## src/rtl/prog_cntr_sel_ctrl_if.sv

```systemverilog
// Bundle of the control signals exchanged between fetch-stage control sources
// and the PC load-select controller.
//   master : drives the control events (stall, branch/call/return, interrupt
//            requests, sequential PC) and observes the select outputs.
//   slave  : the selector itself; consumes the events and drives the mux
//            select, return/interrupt addresses and status flags.
interface prog_cntr_sel_ctrl_if #(
  parameter int unsigned ADDR_WIDTH = 14
);
  logic                  stall;
  logic                  branch_taken;
  logic                  call;
  logic                  ret;
  logic                  reti;
  logic                  ei;
  logic                  di;
  logic                  int_req;
  logic [ADDR_WIDTH-1:0] next_prog_cntr;

  logic [3:0]            sel_signals;
  logic [ADDR_WIDTH-1:0] ret_addr;
  logic [ADDR_WIDTH-1:0] int_branch_addr;
  logic                  pc_load_en;
  logic                  flush;
  logic                  int_enabled;
  logic                  in_isr;
  logic                  stack_overflow;
  logic                  stack_underflow;

  modport master (
    output stall, branch_taken, call, ret, reti, ei, di, int_req, next_prog_cntr,
    input  sel_signals, ret_addr, int_branch_addr, pc_load_en, flush, int_enabled,
           in_isr, stack_overflow, stack_underflow
  );

  modport slave (
    input  stall, branch_taken, call, ret, reti, ei, di, int_req, next_prog_cntr,
    output sel_signals, ret_addr, int_branch_addr, pc_load_en, flush, int_enabled,
           in_isr, stack_overflow, stack_underflow
  );
endinterface

```

## src/rtl/prog_cntr_sel_ctrl.sv

```systemverilog
// Fetch-stage PC load-select controller.
// Arbitrates next / branch / interrupt / return each cycle, producing the
// one-hot select for the PC load mux ([0] branch, [1] next, [2] interrupt,
// [3] return), keeps a hardware return-address stack, and tracks the
// interrupt-enable and ISR state.
// Ports:
//   clock  - rising-edge clock
//   reset  - asynchronous active-high reset
//   bus    - prog_cntr_sel_ctrl_if.slave (control inputs, select/status outputs)
// Optional build macro PC_SEL_NESTED_INT_EN: allows interrupts to be taken
// while already in the ISR (when re-enabled with ei); a nesting counter keeps
// the ISR state until the outermost reti.
module prog_cntr_sel_ctrl #(
  parameter int unsigned           ADDR_WIDTH  = 14,
  parameter int unsigned           STACK_DEPTH = 8,
  parameter logic [ADDR_WIDTH-1:0] INT_VECTOR  = 14'h0004
) (
  input logic                clock,
  input logic                reset,
  prog_cntr_sel_ctrl_if.slave bus
);

  localparam int unsigned IdxW = $clog2(STACK_DEPTH);
  localparam int unsigned PtrW = IdxW + 1;
  localparam logic [PtrW-1:0] PtrFull = PtrW'(STACK_DEPTH);

  localparam logic [3:0] SelBranch = 4'b0001;
  localparam logic [3:0] SelNext   = 4'b0010;
  localparam logic [3:0] SelInt    = 4'b0100;
  localparam logic [3:0] SelRet    = 4'b1000;

  typedef enum logic {StRun, StIsr} state_e;

  state_e                state_q, state_d;
  logic [ADDR_WIDTH-1:0] stack_q [STACK_DEPTH];
  logic [PtrW-1:0]       sp_q, sp_d;
  logic                  pend_q, pend_d;
  logic                  ie_q, ie_d;
  logic                  flush_q, flush_d;
  logic                  ovf_q, ovf_d;
  logic                  unf_q, unf_d;

  logic                  state_ok;
  logic                  take;
  logic                  do_push;
  logic                  do_pop;
  logic                  stack_full;
  logic                  stack_empty;
  logic [IdxW-1:0]       top_idx;
  logic [3:0]            sel;

`ifdef PC_SEL_NESTED_INT_EN
  // Number of interrupts taken on top of the outermost one.
  logic [PtrW-1:0]       depth_q, depth_d;
`endif

  assign stack_full  = (sp_q == PtrFull);
  assign stack_empty = (sp_q == '0);
  // Low bits wrap correctly when full (DEPTH -> index DEPTH-1).
  assign top_idx     = sp_q[IdxW-1:0] - IdxW'(1);

`ifdef PC_SEL_NESTED_INT_EN
  assign state_ok = 1'b1;
`else
  assign state_ok = (state_q == StRun);
`endif

  // Interrupts only go in on a sequential cycle; they never preempt control flow.
  assign take = pend_q & ie_q & state_ok & ~bus.branch_taken & ~bus.ret & ~bus.reti &
                ~bus.stall;

  always_comb begin
    sel = SelNext;
    if (bus.stall)                 sel = SelNext;
    else if (bus.ret || bus.reti)  sel = SelRet;
    else if (bus.branch_taken)     sel = SelBranch;
    else if (take)                 sel = SelInt;
  end

  // ret/reti outrank a linking call in the same cycle; take already excludes them.
  assign do_pop  = ~bus.stall & (bus.ret | bus.reti);
  assign do_push = ~bus.stall & ((bus.call & bus.branch_taken & ~bus.ret & ~bus.reti) | take);

  always_comb begin
    sp_d    = sp_q;
    ovf_d   = ovf_q;
    unf_d   = unf_q;
    pend_d  = pend_q;
    ie_d    = ie_q;
    state_d = state_q;
    flush_d = ~bus.stall & (sel != SelNext);
`ifdef PC_SEL_NESTED_INT_EN
    depth_d = depth_q;
`endif

    if (!bus.stall) begin
      if (do_pop) begin
        if (stack_empty) unf_d = 1'b1;
        else             sp_d  = sp_q - PtrW'(1);
      end else if (do_push) begin
        if (stack_full)  ovf_d = 1'b1;
        else             sp_d  = sp_q + PtrW'(1);
      end

      // A request arriving in the take cycle stays pending.
      pend_d = bus.int_req | (pend_q & ~take);

      if (take)          ie_d = 1'b0;
      else if (bus.reti) ie_d = 1'b1;
      else if (bus.di)   ie_d = 1'b0;
      else if (bus.ei)   ie_d = 1'b1;

      unique case (state_q)
        StRun: begin
          if (take) state_d = StIsr;
        end
        StIsr: begin
`ifdef PC_SEL_NESTED_INT_EN
          if (take) begin
            if (depth_q != '1) depth_d = depth_q + PtrW'(1);
          end else if (bus.reti) begin
            if (depth_q == '0) state_d = StRun;
            else               depth_d = depth_q - PtrW'(1);
          end
`else
          if (bus.reti) state_d = StRun;
`endif
        end
        default: state_d = StRun;
      endcase
    end
  end

  always_ff @(posedge clock or posedge reset) begin
    if (reset) begin
      state_q <= StRun;
      sp_q    <= '0;
      pend_q  <= 1'b0;
      ie_q    <= 1'b0;
      flush_q <= 1'b0;
      ovf_q   <= 1'b0;
      unf_q   <= 1'b0;
`ifdef PC_SEL_NESTED_INT_EN
      depth_q <= '0;
`endif
    end else begin
      state_q <= state_d;
      sp_q    <= sp_d;
      pend_q  <= pend_d;
      ie_q    <= ie_d;
      flush_q <= flush_d;
      ovf_q   <= ovf_d;
      unf_q   <= unf_d;
`ifdef PC_SEL_NESTED_INT_EN
      depth_q <= depth_d;
`endif
    end
  end

  always_ff @(posedge clock or posedge reset) begin
    if (reset) begin
      for (int i = 0; i < int'(STACK_DEPTH); i++) stack_q[i] <= '0;
    end else if (do_push && !do_pop && !stack_full) begin
      stack_q[sp_q[IdxW-1:0]] <= bus.next_prog_cntr;
    end
  end

  assign bus.sel_signals     = sel;
  assign bus.ret_addr        = stack_empty ? '0 : stack_q[top_idx];
  assign bus.int_branch_addr = INT_VECTOR;
  assign bus.pc_load_en      = ~bus.stall;
  assign bus.flush           = flush_q;
  assign bus.int_enabled     = ie_q;
  assign bus.in_isr          = (state_q == StIsr);
  assign bus.stack_overflow  = ovf_q;
  assign bus.stack_underflow = unf_q;

endmodule

```

## src/flat_wrapper.sv

```systemverilog
// flat-port wrapper written by rule: the top's interface ports become plain ports
module prog_cntr_sel_ctrl_flat 
#(
  parameter int unsigned           ADDR_WIDTH  = 14,
  parameter int unsigned           STACK_DEPTH = 8,
  parameter logic [ADDR_WIDTH-1:0] INT_VECTOR  = 14'h0004
)
  (clock, reset, bus_stall, bus_branch_taken, bus_call, bus_ret, bus_reti, bus_ei, bus_di, bus_int_req, bus_next_prog_cntr, bus_sel_signals, bus_ret_addr, bus_int_branch_addr, bus_pc_load_en, bus_flush, bus_int_enabled, bus_in_isr, bus_stack_overflow, bus_stack_underflow);
  prog_cntr_sel_ctrl_if #(.ADDR_WIDTH(ADDR_WIDTH)) bus_i ();
  input logic clock;
  input logic reset;
  input wire logic [$bits(bus_i.stall)-1:0] bus_stall;
  input wire logic [$bits(bus_i.branch_taken)-1:0] bus_branch_taken;
  input wire logic [$bits(bus_i.call)-1:0] bus_call;
  input wire logic [$bits(bus_i.ret)-1:0] bus_ret;
  input wire logic [$bits(bus_i.reti)-1:0] bus_reti;
  input wire logic [$bits(bus_i.ei)-1:0] bus_ei;
  input wire logic [$bits(bus_i.di)-1:0] bus_di;
  input wire logic [$bits(bus_i.int_req)-1:0] bus_int_req;
  input wire logic [$bits(bus_i.next_prog_cntr)-1:0] bus_next_prog_cntr;
  output wire logic [$bits(bus_i.sel_signals)-1:0] bus_sel_signals;
  output wire logic [$bits(bus_i.ret_addr)-1:0] bus_ret_addr;
  output wire logic [$bits(bus_i.int_branch_addr)-1:0] bus_int_branch_addr;
  output wire logic [$bits(bus_i.pc_load_en)-1:0] bus_pc_load_en;
  output wire logic [$bits(bus_i.flush)-1:0] bus_flush;
  output wire logic [$bits(bus_i.int_enabled)-1:0] bus_int_enabled;
  output wire logic [$bits(bus_i.in_isr)-1:0] bus_in_isr;
  output wire logic [$bits(bus_i.stack_overflow)-1:0] bus_stack_overflow;
  output wire logic [$bits(bus_i.stack_underflow)-1:0] bus_stack_underflow;
  assign bus_i.stall = bus_stall;
  assign bus_i.branch_taken = bus_branch_taken;
  assign bus_i.call = bus_call;
  assign bus_i.ret = bus_ret;
  assign bus_i.reti = bus_reti;
  assign bus_i.ei = bus_ei;
  assign bus_i.di = bus_di;
  assign bus_i.int_req = bus_int_req;
  assign bus_i.next_prog_cntr = bus_next_prog_cntr;
  assign bus_sel_signals = bus_i.sel_signals;
  assign bus_ret_addr = bus_i.ret_addr;
  assign bus_int_branch_addr = bus_i.int_branch_addr;
  assign bus_pc_load_en = bus_i.pc_load_en;
  assign bus_flush = bus_i.flush;
  assign bus_int_enabled = bus_i.int_enabled;
  assign bus_in_isr = bus_i.in_isr;
  assign bus_stack_overflow = bus_i.stack_overflow;
  assign bus_stack_underflow = bus_i.stack_underflow;
  prog_cntr_sel_ctrl #(.ADDR_WIDTH(ADDR_WIDTH), .STACK_DEPTH(STACK_DEPTH), .INT_VECTOR(INT_VECTOR)) u_core (.clock(clock), .reset(reset), .bus(bus_i));
endmodule
```

## config.mk

```make
export PLATFORM = ihp-sg13g2
export DESIGN_NAME = prog_cntr_sel_ctrl_flat
export DESIGN_NICKNAME = d
export VERILOG_FILES = /design/src/rtl/prog_cntr_sel_ctrl_if.sv /design/src/rtl/prog_cntr_sel_ctrl.sv /design/src/flat_wrapper.sv
export SDC_FILE = /design/constraint.sdc
export NUM_CORES = 1
export LEC_CHECK = 0
export BUFFER_PORTS_ARGS = -buffer_cell sg13g2_buf_4
export CORE_ASPECT_RATIO = 1.75
export CORE_MARGIN = 30
export CORE_UTILIZATION = 50
export DETAILED_ROUTE_END_ITERATION = 6
export PLACE_DENSITY = 0.8
export SLEW_MARGIN = 25
export SYNTH_ARGS = -nofsm -noshare
export SYNTH_HDL_FRONTEND = slang
export SYNTH_SLANG_ARGS = --single-unit
```

## constraint.sdc

```tcl
create_clock -name clock -period 4 [get_ports clock]
set_clock_uncertainty 0.15 [all_clocks]
set_input_delay 1 -clock clock [delete_from_list [all_inputs] [get_ports clock]]
set_output_delay 1 -clock clock [all_outputs]
set_load 0.1 [all_outputs]
```

## ihp-sg13g2_excerpts/config.mk

```make
# Excerpt of ihp-sg13g2/config.mk
# The design's config.mk overrides what is set with ?=.
export DONT_USE_CELLS += \
sg13g2_lgcp_1 \
sg13g2_sighold \
sg13g2_slgcp_1 \
sg13g2_dfrbp_2
export MIN_ROUTING_LAYER    ?= Metal2
export MAX_ROUTING_LAYER    ?= Metal5
```

## ihp-sg13g2_excerpts/tech.lef

```lef
# Excerpt of ihp-sg13g2/lef/sg13g2_tech.lef
LAYER Metal2
  TYPE ROUTING ;
  DIRECTION VERTICAL ;
  PITCH 0.48 ;
  WIDTH 0.20 ;
END Metal2
LAYER Metal3
  TYPE ROUTING ;
  DIRECTION HORIZONTAL ;
  PITCH 0.42 ;
  WIDTH 0.20 ;
END Metal3
LAYER Metal4
  TYPE ROUTING ;
  DIRECTION VERTICAL ;
  PITCH 0.48 ;
  WIDTH 0.20 ;
END Metal4
LAYER Metal5
  TYPE ROUTING ;
  DIRECTION HORIZONTAL ;
  PITCH 0.42 ;
  WIDTH 0.20 ;
END Metal5
# Excerpt of ihp-sg13g2/lef/sg13g2_stdcell.lef
SITE CoreSite
  CLASS CORE ;
  SIZE 0.48 BY 3.78 ;
END CoreSite
```

## ihp-sg13g2_excerpts/setRC.tcl

```tcl
# Excerpt of ihp-sg13g2/setRC.tcl
# Resistance in kohm and capacitance in pF, per um of wire. Final timing uses extracted values instead.
set_layer_rc -layer Metal2 -resistance 2.53519E-03 -capacitance 1.69121E-04
set_layer_rc -layer Metal3 -resistance 1.54329E-03 -capacitance 1.82832E-04
set_layer_rc -layer Metal4 -resistance 6.31424E-04 -capacitance 1.66454E-04
set_layer_rc -layer Metal5 -resistance 6.84051E-04 -capacitance 8.57431E-05
set_wire_rc -signal -resistance 2.07259E-03 -capacitance 1.73072E-04
set_wire_rc -clock -resistance 2.48603E-03 -capacitance 1.44812E-04
```

## ihp-sg13g2_excerpts/cells.lib

```liberty
/* An excerpt, not the whole library; the values are those that the flow read. It holds, for a
   selection of cell families, the type with the most instances after synthesis of run 1. It also
   covers part of the worst setup path after synthesis of run 1. Delay tables are given for some
   arcs of that path, cut to the rows and columns near its slews and loads. Further tables are
   examples, with their first few index points only. Everything else is left out. */
/* ihp-sg13g2/lib/sg13g2_stdcell_typ_1p20V_25C.lib */
library (sg13g2_stdcell_typ_1p20V_25C) {
  delay_model : table_lookup;
  capacitive_load_unit (1,pf);
  leakage_power_unit : "1pW";
  time_unit : "1ns";
  voltage_unit : "1V";
  input_threshold_pct_fall : 50;
  input_threshold_pct_rise : 50;
  nom_temperature : 25;
  nom_voltage : 1.2;
  output_threshold_pct_fall : 50;
  output_threshold_pct_rise : 50;
  slew_lower_threshold_pct_fall : 20;
  slew_lower_threshold_pct_rise : 20;
  slew_upper_threshold_pct_fall : 80;
  slew_upper_threshold_pct_rise : 80;
  operating_conditions (sg13g2_stdcell_typ_1p20V_25C) {
    process : 1;
    temperature : 25;
    voltage : 1.2;
  }
  lu_table_template (TIMING_DELAY_7x7ds1) {
    variable_1 : input_net_transition;
    variable_2 : total_output_net_capacitance;
  }
  power_lut_template (passive_POWER_7x1ds1) {
    variable_1 : input_transition_time;
  }
  cell (sg13g2_buf_1) {
    area : 7.2576;
    cell_leakage_power : 110.317;
    pin (X) {
      direction : "output";
      function : "A";
      max_capacitance : 0.3;
      timing () {
        related_pin : "A";
        timing_sense : positive_unate;
        timing_type : combinational;
        cell_fall (TIMING_DELAY_7x7ds1) {
          index_1 ("0.0186, 0.0966, 0.174");
          index_2 ("0.001, 0.0234");
          values ( \
            "0.0526983, 0.107891", \
            "0.0854813, 0.142136", \
            "0.105421, 0.163464" \
          );
        }
      }
    }
    pin (A) {
      direction : "input";
      capacitance : 0.00226339;
    }
  }
  cell (sg13g2_dfrbpq_1) {
    area : 48.9888;
    cell_leakage_power : 510.516;
    pin (Q) {
      direction : "output";
      function : "IQ";
      max_capacitance : 0.3;
    }
    pin (CLK) {
      direction : "input";
      capacitance : 0.00276968;
      internal_power () {
        rise_power (passive_POWER_7x1ds1) {
          index_1 ("0.0186, 0.0966");
          values ( \
            "0.0110468, 0.0106605" \
          );
        }
      }
    }
    pin (D) {
      direction : "input";
      capacitance : 0.00141962;
    }
    pin (RESET_B) {
      direction : "input";
      capacitance : 0.00508666;
    }
    ff (IQ,IQN) {
      clear : "RESET_B'";
      clocked_on : "CLK";
      next_state : "D";
    }
  }
  cell (sg13g2_mux2_1) {
    area : 18.144;
    cell_leakage_power : 246.339;
    pin (X) {
      direction : "output";
      function : "(!S*A0)+(S*A1)";
      max_capacitance : 0.3;
    }
    pin (A0) {
      direction : "input";
      capacitance : 0.00278055;
    }
    pin (A1) {
      direction : "input";
      capacitance : 0.00288461;
    }
    pin (S) {
      direction : "input";
      capacitance : 0.00505031;
    }
  }
  cell (sg13g2_nor3_1) {
    area : 9.072;
    pin (Y) {
      direction : "output";
      function : "!(A+B+C)";
      max_capacitance : 0.3;
      timing () {
        related_pin : "B";
        timing_sense : negative_unate;
        timing_type : combinational;
        cell_rise (TIMING_DELAY_7x7ds1) {
          index_1 ("0.0186, 0.0966");
          index_2 ("0.108, 0.18, 0.3");
          values ( \
            "1.00944, 1.63824, 2.68612", \
            "1.03993, 1.66866, 2.71678" \
          );
        }
      }
    }
    pin (A) {
      direction : "input";
      capacitance : 0.00301098;
    }
    pin (B) {
      direction : "input";
      capacitance : 0.00302226;
    }
    pin (C) {
      direction : "input";
      capacitance : 0.00289876;
    }
  }
  cell (sg13g2_or3_1) {
    area : 12.7008;
    pin (X) {
      direction : "output";
      function : "(A+B+C)";
      max_capacitance : 0.3;
      timing () {
        related_pin : "A";
        timing_sense : positive_unate;
        timing_type : combinational;
        cell_fall (TIMING_DELAY_7x7ds1) {
          index_1 ("0.0186, 0.0966");
          index_2 ("0.001, 0.0234");
          values ( \
            "0.132965, 0.207909", \
            "0.159973, 0.235072" \
          );
        }
      }
    }
    pin (A) {
      direction : "input";
      capacitance : 0.00259423;
    }
    pin (B) {
      direction : "input";
      capacitance : 0.00252763;
    }
    pin (C) {
      direction : "input";
      capacitance : 0.00240308;
    }
  }
}
```

; Cells and area after synthesis of run 1, for the excerpt's cell types
[synth_cells_by_type]
columns = cell_type, n, total_area_um2
row1 = mux2_1, 134, 2431.3
row2 = dfrbpq_1, 122, 5976.6
row3 = buf_1, 38, 275.8
row4 = nor3_1, 2, 18.1
row5 = or3_1, 1, 12.7
row6 = types not in the excerpt (27), 150, 2013.6
row7 = all cells, 447, 10728.2

; Slew, load and delay along the worst setup path after synthesis of run 1
; No wires, ideal clock.
[synth_path_start]
kind = input to output
input_arrival_ns = 1.0000
[synth_arcs]
columns = cell_type, arc, edge_in_out, in_slew_ns, output_load_pF, arc_delay_ns, t_out_ns
row1 = buf_1, A -> X, fall -> fall, 0.0000, 0.0200, 0.0914, 1.0914
row2 = or3_1, A -> X, fall -> fall, 0.0696, 0.0058, 0.1668, 1.2582
row3 = nor3_1, B -> Y, fall -> rise, 0.0427, 0.1092, 1.0290, 2.2872
[synth_capture]
t_arrival_ns = 2.2872
required_time_ns = 2.8500
path_slack_ns = 0.5628

==> results of run 1 <==
[power by group]
part           total (mW)  switching, mW  internal (mW)
clock                1.66          0.468           1.19
combinational        1.76           1.02          0.733
sequential           2.54          0.190           2.35
total                5.95           1.68           4.26
[cell type report]
type | instances | area (sq um)
clock buffer | 49 | 1500
clock inverter | 6 | 32.7
fill | 994 | 8600
inverter | 7 | 43.5
multi-input combinational | 258 | 4000
sequential | 122 | 5980
tie | 14 | 102
timing repair buffer | 94 | 1020
[state kept, by name (all words and copies together), names as in the netlist]
signal	flops
u_core.pend_q	1
u_core.bus.stack_underflow	1
u_core.bus.stack_overflow	1
u_core.stack_q	112
u_core.bus.int_enabled	1
u_core.bus.in_isr	1
u_core.sp_q	4
u_core.bus.flush	1
[per-layer routing]
layer | global-route usage [%] | up-vias | share of wire [%]
Metal1 | - | 1886 | -
Metal2 | 17.7 | 1875 | 56
Metal3 | 9.42 | 94 | 42
Metal4 | 0.0916 | 0 | 2.6
Metal5 | 0 | - | 0
[how the worst max path moves through the flow]
stage	endpoint	from	depth (start not counted)	slack (ps)
3_5_place_dp	u_core.stack_q[57]	bus_reti	8	1060
2_1_floorplan	u_core.bus.flush	reset	1	550
6_report	bus_ret_addr[9]	u_core.sp_q[1]	7	750
5_1_grt	bus_ret_addr[9]	u_core.sp_q[1]	7	600
4_1_cts	bus_ret_addr[9]	u_core.sp_q[1]	7	740
3_3_place_gp	u_core.stack_q[57]	bus_reti	8	1060
[placed cells by master, fill, tap and decap left out]
master	n
inv_1	12
dfrbpq_1	122
inv_4	1
buf_4	47
xnor2_1	3
buf_16	16
nand3_1	6
nor3_1	2
a22oi_1	9
nand2_1	7
nand4_1	3
tielo	13
nand3b_1	1
a21oi_1	3
a221oi_1	9
buf_8	33
buf_1	47
nand2_2	2
nand2b_1	10
nor2_1	9
xor2_1	2
or3_1	1
mux2_1	134
or2_1	3
and3_1	1
a21o_1	3
and2_1	8
o21ai_1	28
nor2b_1	2
mux4_1	12
tiehi	1
[cells by family (layout without fill, tap and decap cells)]
| family | count (synthesis) | after routing |
|---|---|---|
| compound gates | 52 | 52 |
| xor+xnor | 5 | 5 |
| buf+inv | 65 | 156 |
| flops | 122 | 122 |
| mux | 146 | 146 |
| other cells | 2 | 14 |
| simple gates | 55 | 55 |
[worst reg2reg max path, delay by kind of cell, from the launching register on]
| family | cells | stage delay [ps] |
|---|---|---|
| simple gates | 3 | 920 |
| buf+inv | 2 | 490 |
| compound gates | 1 | 200 |
| flops | 1 | 190 |
| mux | 1 | 180 |
[through the flow]
stage / setup slack [ps] / area, sq um / total power [mW] / utilization, % / hold WS, ps
CTS: 738 / 12700 / 5.96 / 59.6 / 140
finish: 745 / 12700 / 5.95 / 59.6 / 137
global route: 603 / 12700 / 6.15 / 59.6 / 149
global placement: 1060 / 11100 / 4.25 / 52.4 / 129
floorplan: 553 / 10800 / 3.86 / - / 127
detailed placement: 1060 / 11100 / 4.29 / 52.4 / 133
==> run summary, run 1 <==
Mapped Area -> 10,700 sq um
Yosys cell types -> 32
Rel. slew slack -> 73.8%
initial detailed-routing violation count -> 184
Die X -> 171 um
routed wire length -> 20.9 mm
Worst Hold Path EP -> u_core.bus.stack_underflow
Commonest cells post-synth -> mux2_1, dfrbpq_1, buf_1
CTS tree -> done
CTS Buf Count -> 49
TAP cells -> 0
setup bufs post-CTS -> 0
Worst Hold Path Cells -> 1
First-pass DRT Iterations -> 4
via count -> 3,855
post-DP HPWL -> 14.8 mm
share of layout cells above drive strength 1 -> 18.0%
Worst path top cell family by delay -> buffers and inverters
number of synthesized register bits -> 122
crit-path cells -> buf_1 -> buf_1 -> buf_1 -> mux2_1 -> a22oi_1 -> a221oi_1 -> buf_4
DRC Markers -> 0
Yosys warnings -> 1
largest net degree at the start of global routing -> 17
most area-hungry cell type in the Yosys netlist -> dfrbpq_1
top post-synthesis cells by area -> dfrbpq_1, mux2_1, mux4_1, buf_1, o21ai_1
Hold WC Path Type -> reg -> reg
sequential area share after synthesis -> 55.7%
terminus of the critical flop-to-flop path -> u_core.stack_q[1]
Crit. End Element -> primary output
Congestion Overflow GR -> 0
fmax -> 307 MHz
most frequent CP cell -> buf_1
largest family of logic cells by synthesized area -> multiplexers
clk sinks -> 122
post_cts resized -> 0
final hold violation count -> 0
routed vias/inst -> 7.01
htree depth -> 5
Clock Latency Late Sink -> 360 ps
clk slew on worst S/H paths -> 20 ps
fin nets -> 570
reg2reg start -> u_core.bus.in_isr
DR WL Metal4 -> 546 um
GPL Wtd Cong -> 0.563
CTS root buf -> buf_8
Syn Inst Count -> 447
xor/xnor share of the synthesized area -> 0.676%
Reg2Reg Depth -> 7
failing checks -> fanout limit
Metal2 WL -> 11.7 mm
P_leak -> 652 nW
total track usage -> 6.60%
Worst Tran Pin Value -> 657 ps
Crit Path Max Fanout -> 8
Crit path buffers/inverters -> 4
first-pass GRT wire length -> 31.5 mm
ys flop type -> dfrbpq_1
power per cell area -> 469 nW/um^2
slowest CP cell -> buf_1
Initial Util -> 50.4%
data arrival time of the worst path -> 2100 ps
synthesized area per cell -> 24.0 sq um
Final Cycle Share -> 81.4%
number of placement rows -> 51
number of antenna violations at the first check in global routing -> 0
hold path start -> u_core.bus.stack_underflow
count leader, synth -> mux2_1
slowest stage delay, CP -> 310 ps
ANT nets after route -> 0
CTS max path bufs -> 3
Worst IR Drop VDD -> 7130 uV
Die H -> 254 um
status -> finished, violations left
Antenna Diode Count -> 0
unrepaired setup endpoints after global routing -> no
Placed Instances -> 495
Max Cap Violations -> 0
Worst setup SP type -> flip-flop
max-fanout violation count -> 1
Post-CTS Hold Fix Bufs -> 0
number of global-route vias before repair -> 4,041
simple logic cell fraction of the synthesized area -> 4.57%
Required @ worst endpoint -> 2850 ps
Buffers on Ports -> 47
Compound-Gate Fraction of Synth Area -> 5.10%
final total negative setup slack -> 0 ps
final std cells w/o fill -> 550
Die ar. -> 43,300 sq um
num ports -> 62
wire per inst -> 38.0 um
R2R setup slack -> 1750 ps
Core ar. -> 21,300 sq um
Setup CP Type -> reg -> out
final count of negative-setup-slack endpoints -> 0
Synth top area share -> 55.7%
min Tclk post-route -> 3250 ps
synthesis-to-finish area growth -> 18.2%
Metal3 Wirelength -> 8.68 mm
fin. max-slew vios -> 0
post-synthesis mux area share -> 26.9%
No activity file was read; power rests on OpenSTA's default activity.
==> run 2: changes to the inputs <==
Settings changed: PLACE_DENSITY 0.8 to 0.83.
Clock period 4 ns to 2.6 ns, I/O delays scaled along.
==> run summary, run 2 (synthesis gave the netlist of run 1 again) <==
number of placement rows -> 51
data arrival time of the worst path -> 1720 ps
Die H -> 254 um
status -> finished, violations left
Core ar. -> 21,300 sq um
Die ar. -> 43,300 sq um
number of global-route vias before repair -> 4,106
post-DP HPWL -> 14.8 mm
largest net degree at the start of global routing -> 17
Antenna Diode Count -> 0
initial detailed-routing violation count -> 305
Required @ worst endpoint -> 1800 ps
CTS Buf Count -> 49
number of antenna violations at the first check in global routing -> 0
Buffers on Ports -> 47
CTS max path bufs -> 3
final count of negative-setup-slack endpoints -> 0
Largest Register -> u_core.stack_q
Final Cycle Share -> 96.9%
wire per inst -> 37.2 um
CTS root buf -> buf_8
reg2reg start -> u_core.bus.int_enabled
TAP cells -> 0
min Tclk post-route -> 2520 ps
DRC Markers -> 0
Metal3 Wirelength -> 8.65 mm
first-pass GRT wire length -> 31.4 mm
Reg2Reg Depth -> 7
routed wire length -> 20.6 mm
power per cell area -> 720 nW/um^2
biggest regs -> u_core.stack_q (112), u_core.sp_q (4)
post-layout util -> 60.0%
Worst Tran Pin Value -> 350 ps
Crit. End Element -> primary output
Congestion Overflow GR -> 0
routed vias/inst -> 7.13
post-route design area -> 12,800 sq um
Clock Latency Late Sink -> 360 ps
First-pass DRT Iterations -> 4
GPL Wtd Cong -> 0.517
htree depth -> 5
max-fanout violation count -> 1
Worst IR Drop VDD -> 6580 uV
Post-CTS Hold Fix Bufs -> 0
Rel. slew slack -> 86.0%
CTS tree -> done
total track usage -> 6.52%
Metal2 WL -> 11.0 mm
final hold violation count -> 0
Worst setup SP type -> flip-flop
most common cell after layout, fill and taps aside -> mux2_1
hold path start -> u_core.bus.stack_overflow
share of layout cells above drive strength 1 -> 20.1%
fin nets -> 573
Setup CP Type -> reg -> out
via count -> 3,942
critical path startpoint -> u_core.sp_q[1]
Initial Util -> 50.4%
P_leak -> 655 nW
Hold WC Path Type -> reg -> reg
commonest cells after routing, fill and taps aside -> mux2_1, dfrbpq_1, buf_4
clk sinks -> 122
filler cell count in the final layout -> 946
synthesis-to-finish area growth -> 19.0%
top sig layer -> Metal4
num ports -> 62
Die X -> 171 um
Crit Path Max Fanout -> 8
ANT nets after route -> 0
final worst setup slack -> 80.3 ps
max FFs per register -> 112
unrepaired setup endpoints after global routing -> yes
clk slew on worst S/H paths -> 20 ps
Max Cap Violations -> 0
Post-Place Worst Slack -> 353 ps
DR WL Metal4 -> 891 um
failing checks -> fanout limit
fmax -> 397 MHz
Worst Hold Path Cells -> 1
dpl cell area -> 11,200 sq um
total power -> 9.19 mW
fin. max-slew vios -> 0
==> run 2: final timing paths <==
check	to	slack [ps]
max	bus_ret_addr[11]	80
min	u_core.bus.stack_overflow	130
max reg2reg	u_core.stack_q[89]	680
min reg2reg	u_core.bus.stack_overflow	130
max in group asynchronous	u_core.stack_q[27]	1250
min in group asynchronous	u_core.stack_q[3]	410
==> run 2: area by class of cell <==
| class | instances | area, sq um | share of cell area [%] |
|---|---|---|---|
| flip-flops and latches | 122 | 5980 | 46.8 |
| multi-input cells | 258 | 4020 | 31.5 |
| clock buffers | 49 | 1500 | 11.8 |
| repair buffers | 97 | 1090 | 8.55 |
| tie cells | 14 | 102 | 0.796 |
| inverters | 7 | 45.4 | 0.355 |
| clock inverters | 6 | 32.7 | 0.256 |
==> run 2: layer usage <==
metal   vias up  track usage [%]
Metal2     1924             17.2
Metal4        0            0.143
Metal5        -                0
Metal1     1892                -
Metal3      126             9.47
==> run 2: power breakdown <==
part	switching, mW	internal (mW)
logic	1.59	1.17
registers	0.283	3.61
clock network	0.709	1.83
total	2.58	6.61
==> run 2: critical path: stages (launching register included) <==
cell and delay (ps):
dfrbpq_1 250, buf_1 200, buf_4 220, mux2_1 130, a22oi_1 80, a221oi_1 290, buf_8 190
==> run 2: per-stage QoR <==
step           setup TNS (ps)  hold slack, ps  std cells
6_report                    0             131        553
2_1_floorplan               0             127        459
5_1_grt                 -3.31             138        553
4_1_cts                     0             135        553
3_5_place_dp                0             127        498
3_3_place_gp                0             127        498
==> run 2: timing repair <==
action,CTS,global route
setup buffers,0,0
gates cloned,0,0
pin swaps,0,1
setup endpoints to repair,1,8
resized for setup,1,8
==> run 3: changes to the inputs <==
Settings changed: CORE_MARGIN 30 to not set, PLACE_DENSITY 0.83 to 0.8.
Clock period 2.6 ns to 2.8 ns, I/O delays scaled along.
==> run summary, run 3 (synthesis gave the netlist of run 1 again) <==
dpl cell area -> 11,200 sq um
data arrival time of the worst path -> 1760 ps
Die ar. -> 33,300 sq um
Crit Path Max Fanout -> 8
commonest cells after routing, fill and taps aside -> mux2_1, dfrbpq_1, buf_4
switching share of power -> 28.0%
TAP cells -> 0
biggest regs -> u_core.stack_q (112), u_core.sp_q (4)
most common cell after layout, fill and taps aside -> mux2_1
Max Cap Violations -> 0
num ports -> 62
failing checks -> fanout limit
Clock Latency Late Sink -> 360 ps
via count -> 3,959
Metal3 Wirelength -> 8.18 mm
Worst setup SP type -> flip-flop
Buffers on Ports -> 47
clk sinks -> 122
fin. max-slew vios -> 0
Core ar. -> 20,900 sq um
CTS Buf Count -> 49
Die X -> 146 um
P_leak -> 625 nW
Rel. slew slack -> 84.1%
Initial Util -> 51.4%
post-DP HPWL -> 14.1 mm
Required @ worst endpoint -> 1950 ps
Comb power frac -> 29.4%
wire per inst -> 36.1 um
clock share of power -> 27.9%
Setup CP Type -> reg -> out
Post-Place Worst Slack -> 500 ps
Hold WC Path Type -> reg -> reg
CTS root buf -> buf_8
Reg power frac -> 42.7%
max FFs per register -> 112
first-pass GRT wire length -> 30.7 mm
Crit. End Element -> primary output
Final Cycle Share -> 93.2%
Antenna Diode Count -> 0
power per cell area -> 664 nW/um^2
final hold violation count -> 0
routed vias/inst -> 7.12
Congestion Overflow GR -> 0
post-route design area -> 12,700 sq um
min Tclk post-route -> 2610 ps
largest net degree at the start of global routing -> 17
initial detailed-routing violation count -> 255
number of antenna violations at the first check in global routing -> 0
DRC Markers -> 0
final total negative setup slack -> 0 ps
unrepaired setup endpoints after global routing -> no
final std cells w/o fill -> 556
total track usage -> 8.41%
synthesis-to-finish area growth -> 18.8%
Metal2 WL -> 11.0 mm
CTS max path bufs -> 3
htree depth -> 5
number of placement rows -> 50
Worst Tran Pin Value -> 399 ps
max-fanout violation count -> 1
Worst IR Drop VDD -> 9640 uV
CTS tree -> done
First-pass DRT Iterations -> 4
Die H -> 229 um
routed wire length -> 20.1 mm
share of layout cells above drive strength 1 -> 19.6%
number of global-route vias before repair -> 4,149
total power -> 8.46 mW
clk slew on worst S/H paths -> 20 ps
status -> finished, violations left
Net Sw Power -> 2.37 mW
setup bufs post-CTS -> 0
final worst setup slack -> 190 ps
ANT nets after route -> 0
final count of negative-setup-slack endpoints -> 0
Largest Register -> u_core.stack_q
Placed Instances -> 501
fin nets -> 576
DR WL Metal4 -> 882 um
P_int -> 6.10 mW
GPL Wtd Cong -> 0.507
fmax -> 383 MHz
-- run 3: worst paths after layout --
kind,from,endpoint,slack [ps],cells past startpoint
setup / recovery,u_core.sp_q[0],bus_ret_addr[2],190,7
min in group asynchronous,reset,u_core.stack_q[15],450,2
hold reg to reg,u_core.bus.stack_overflow,u_core.bus.stack_overflow,130,1
max in group asynchronous,reset,u_core.stack_q[40],1280,5
setup reg to reg,u_core.bus.int_enabled,u_core.stack_q[89],860,7
hold / removal,u_core.bus.stack_overflow,u_core.bus.stack_overflow,130,1
-- run 3: per-stage QoR --
stage,util (%),hold WS (ps)
6_report,61.1,134
4_1_cts,61.1,140
3_5_place_dp,53.7,132
3_3_place_gp,53.7,132
5_1_grt,61.1,155
2_1_floorplan,-,127
-- run 3: per-layer routing --
metal / global-route usage, % / vias up / share of wire [%]
Metal1: - / 1900 / -
Metal2: 23.4 / 1930 / 55
Metal4: 0.349 / 0 / 4.4
Metal3: 11.5 / 129 / 41
Metal5: 0 / - / 0
-- run 3: layout make-up --
| cell class | count | area (sq um) |
|---|---|---|
| timing repair buffer | 100 | 1080 |
| clock inverter | 6 | 32.7 |
| fill | 953 | 8120 |
| tie | 14 | 102 |
| clock buffer | 49 | 1500 |
| multi-input combinational | 258 | 4010 |
| sequential | 122 | 5980 |
| inverter | 7 | 45.4 |
-- run 3: worst max-delay path: stages (launching register included) --
cell      delay, ps
dfrbpq_1        240
buf_2           180
nor3_1          280
nand2b_1        140
buf_1           210
o21ai_1         110
a221oi_1         70
buf_4           170
-- run 3: timing repair --
item,CTS,global route
endpoints found under the hold margin,0,0
gates resized for setup,0,1
setup endpoints to repair,0,6
hold buffers,0,0
-- run 3: power groups by stage --
stage,registers (mW),logic (mW),clock network [mW]
2_1_floorplan,3.58,1.93,0
3_3_place_gp,3.60,2.44,0
3_5_place_dp,3.62,2.47,0
4_1_cts,3.61,2.50,2.37
5_1_grt,3.66,2.62,2.45
6_report,3.61,2.49,2.36
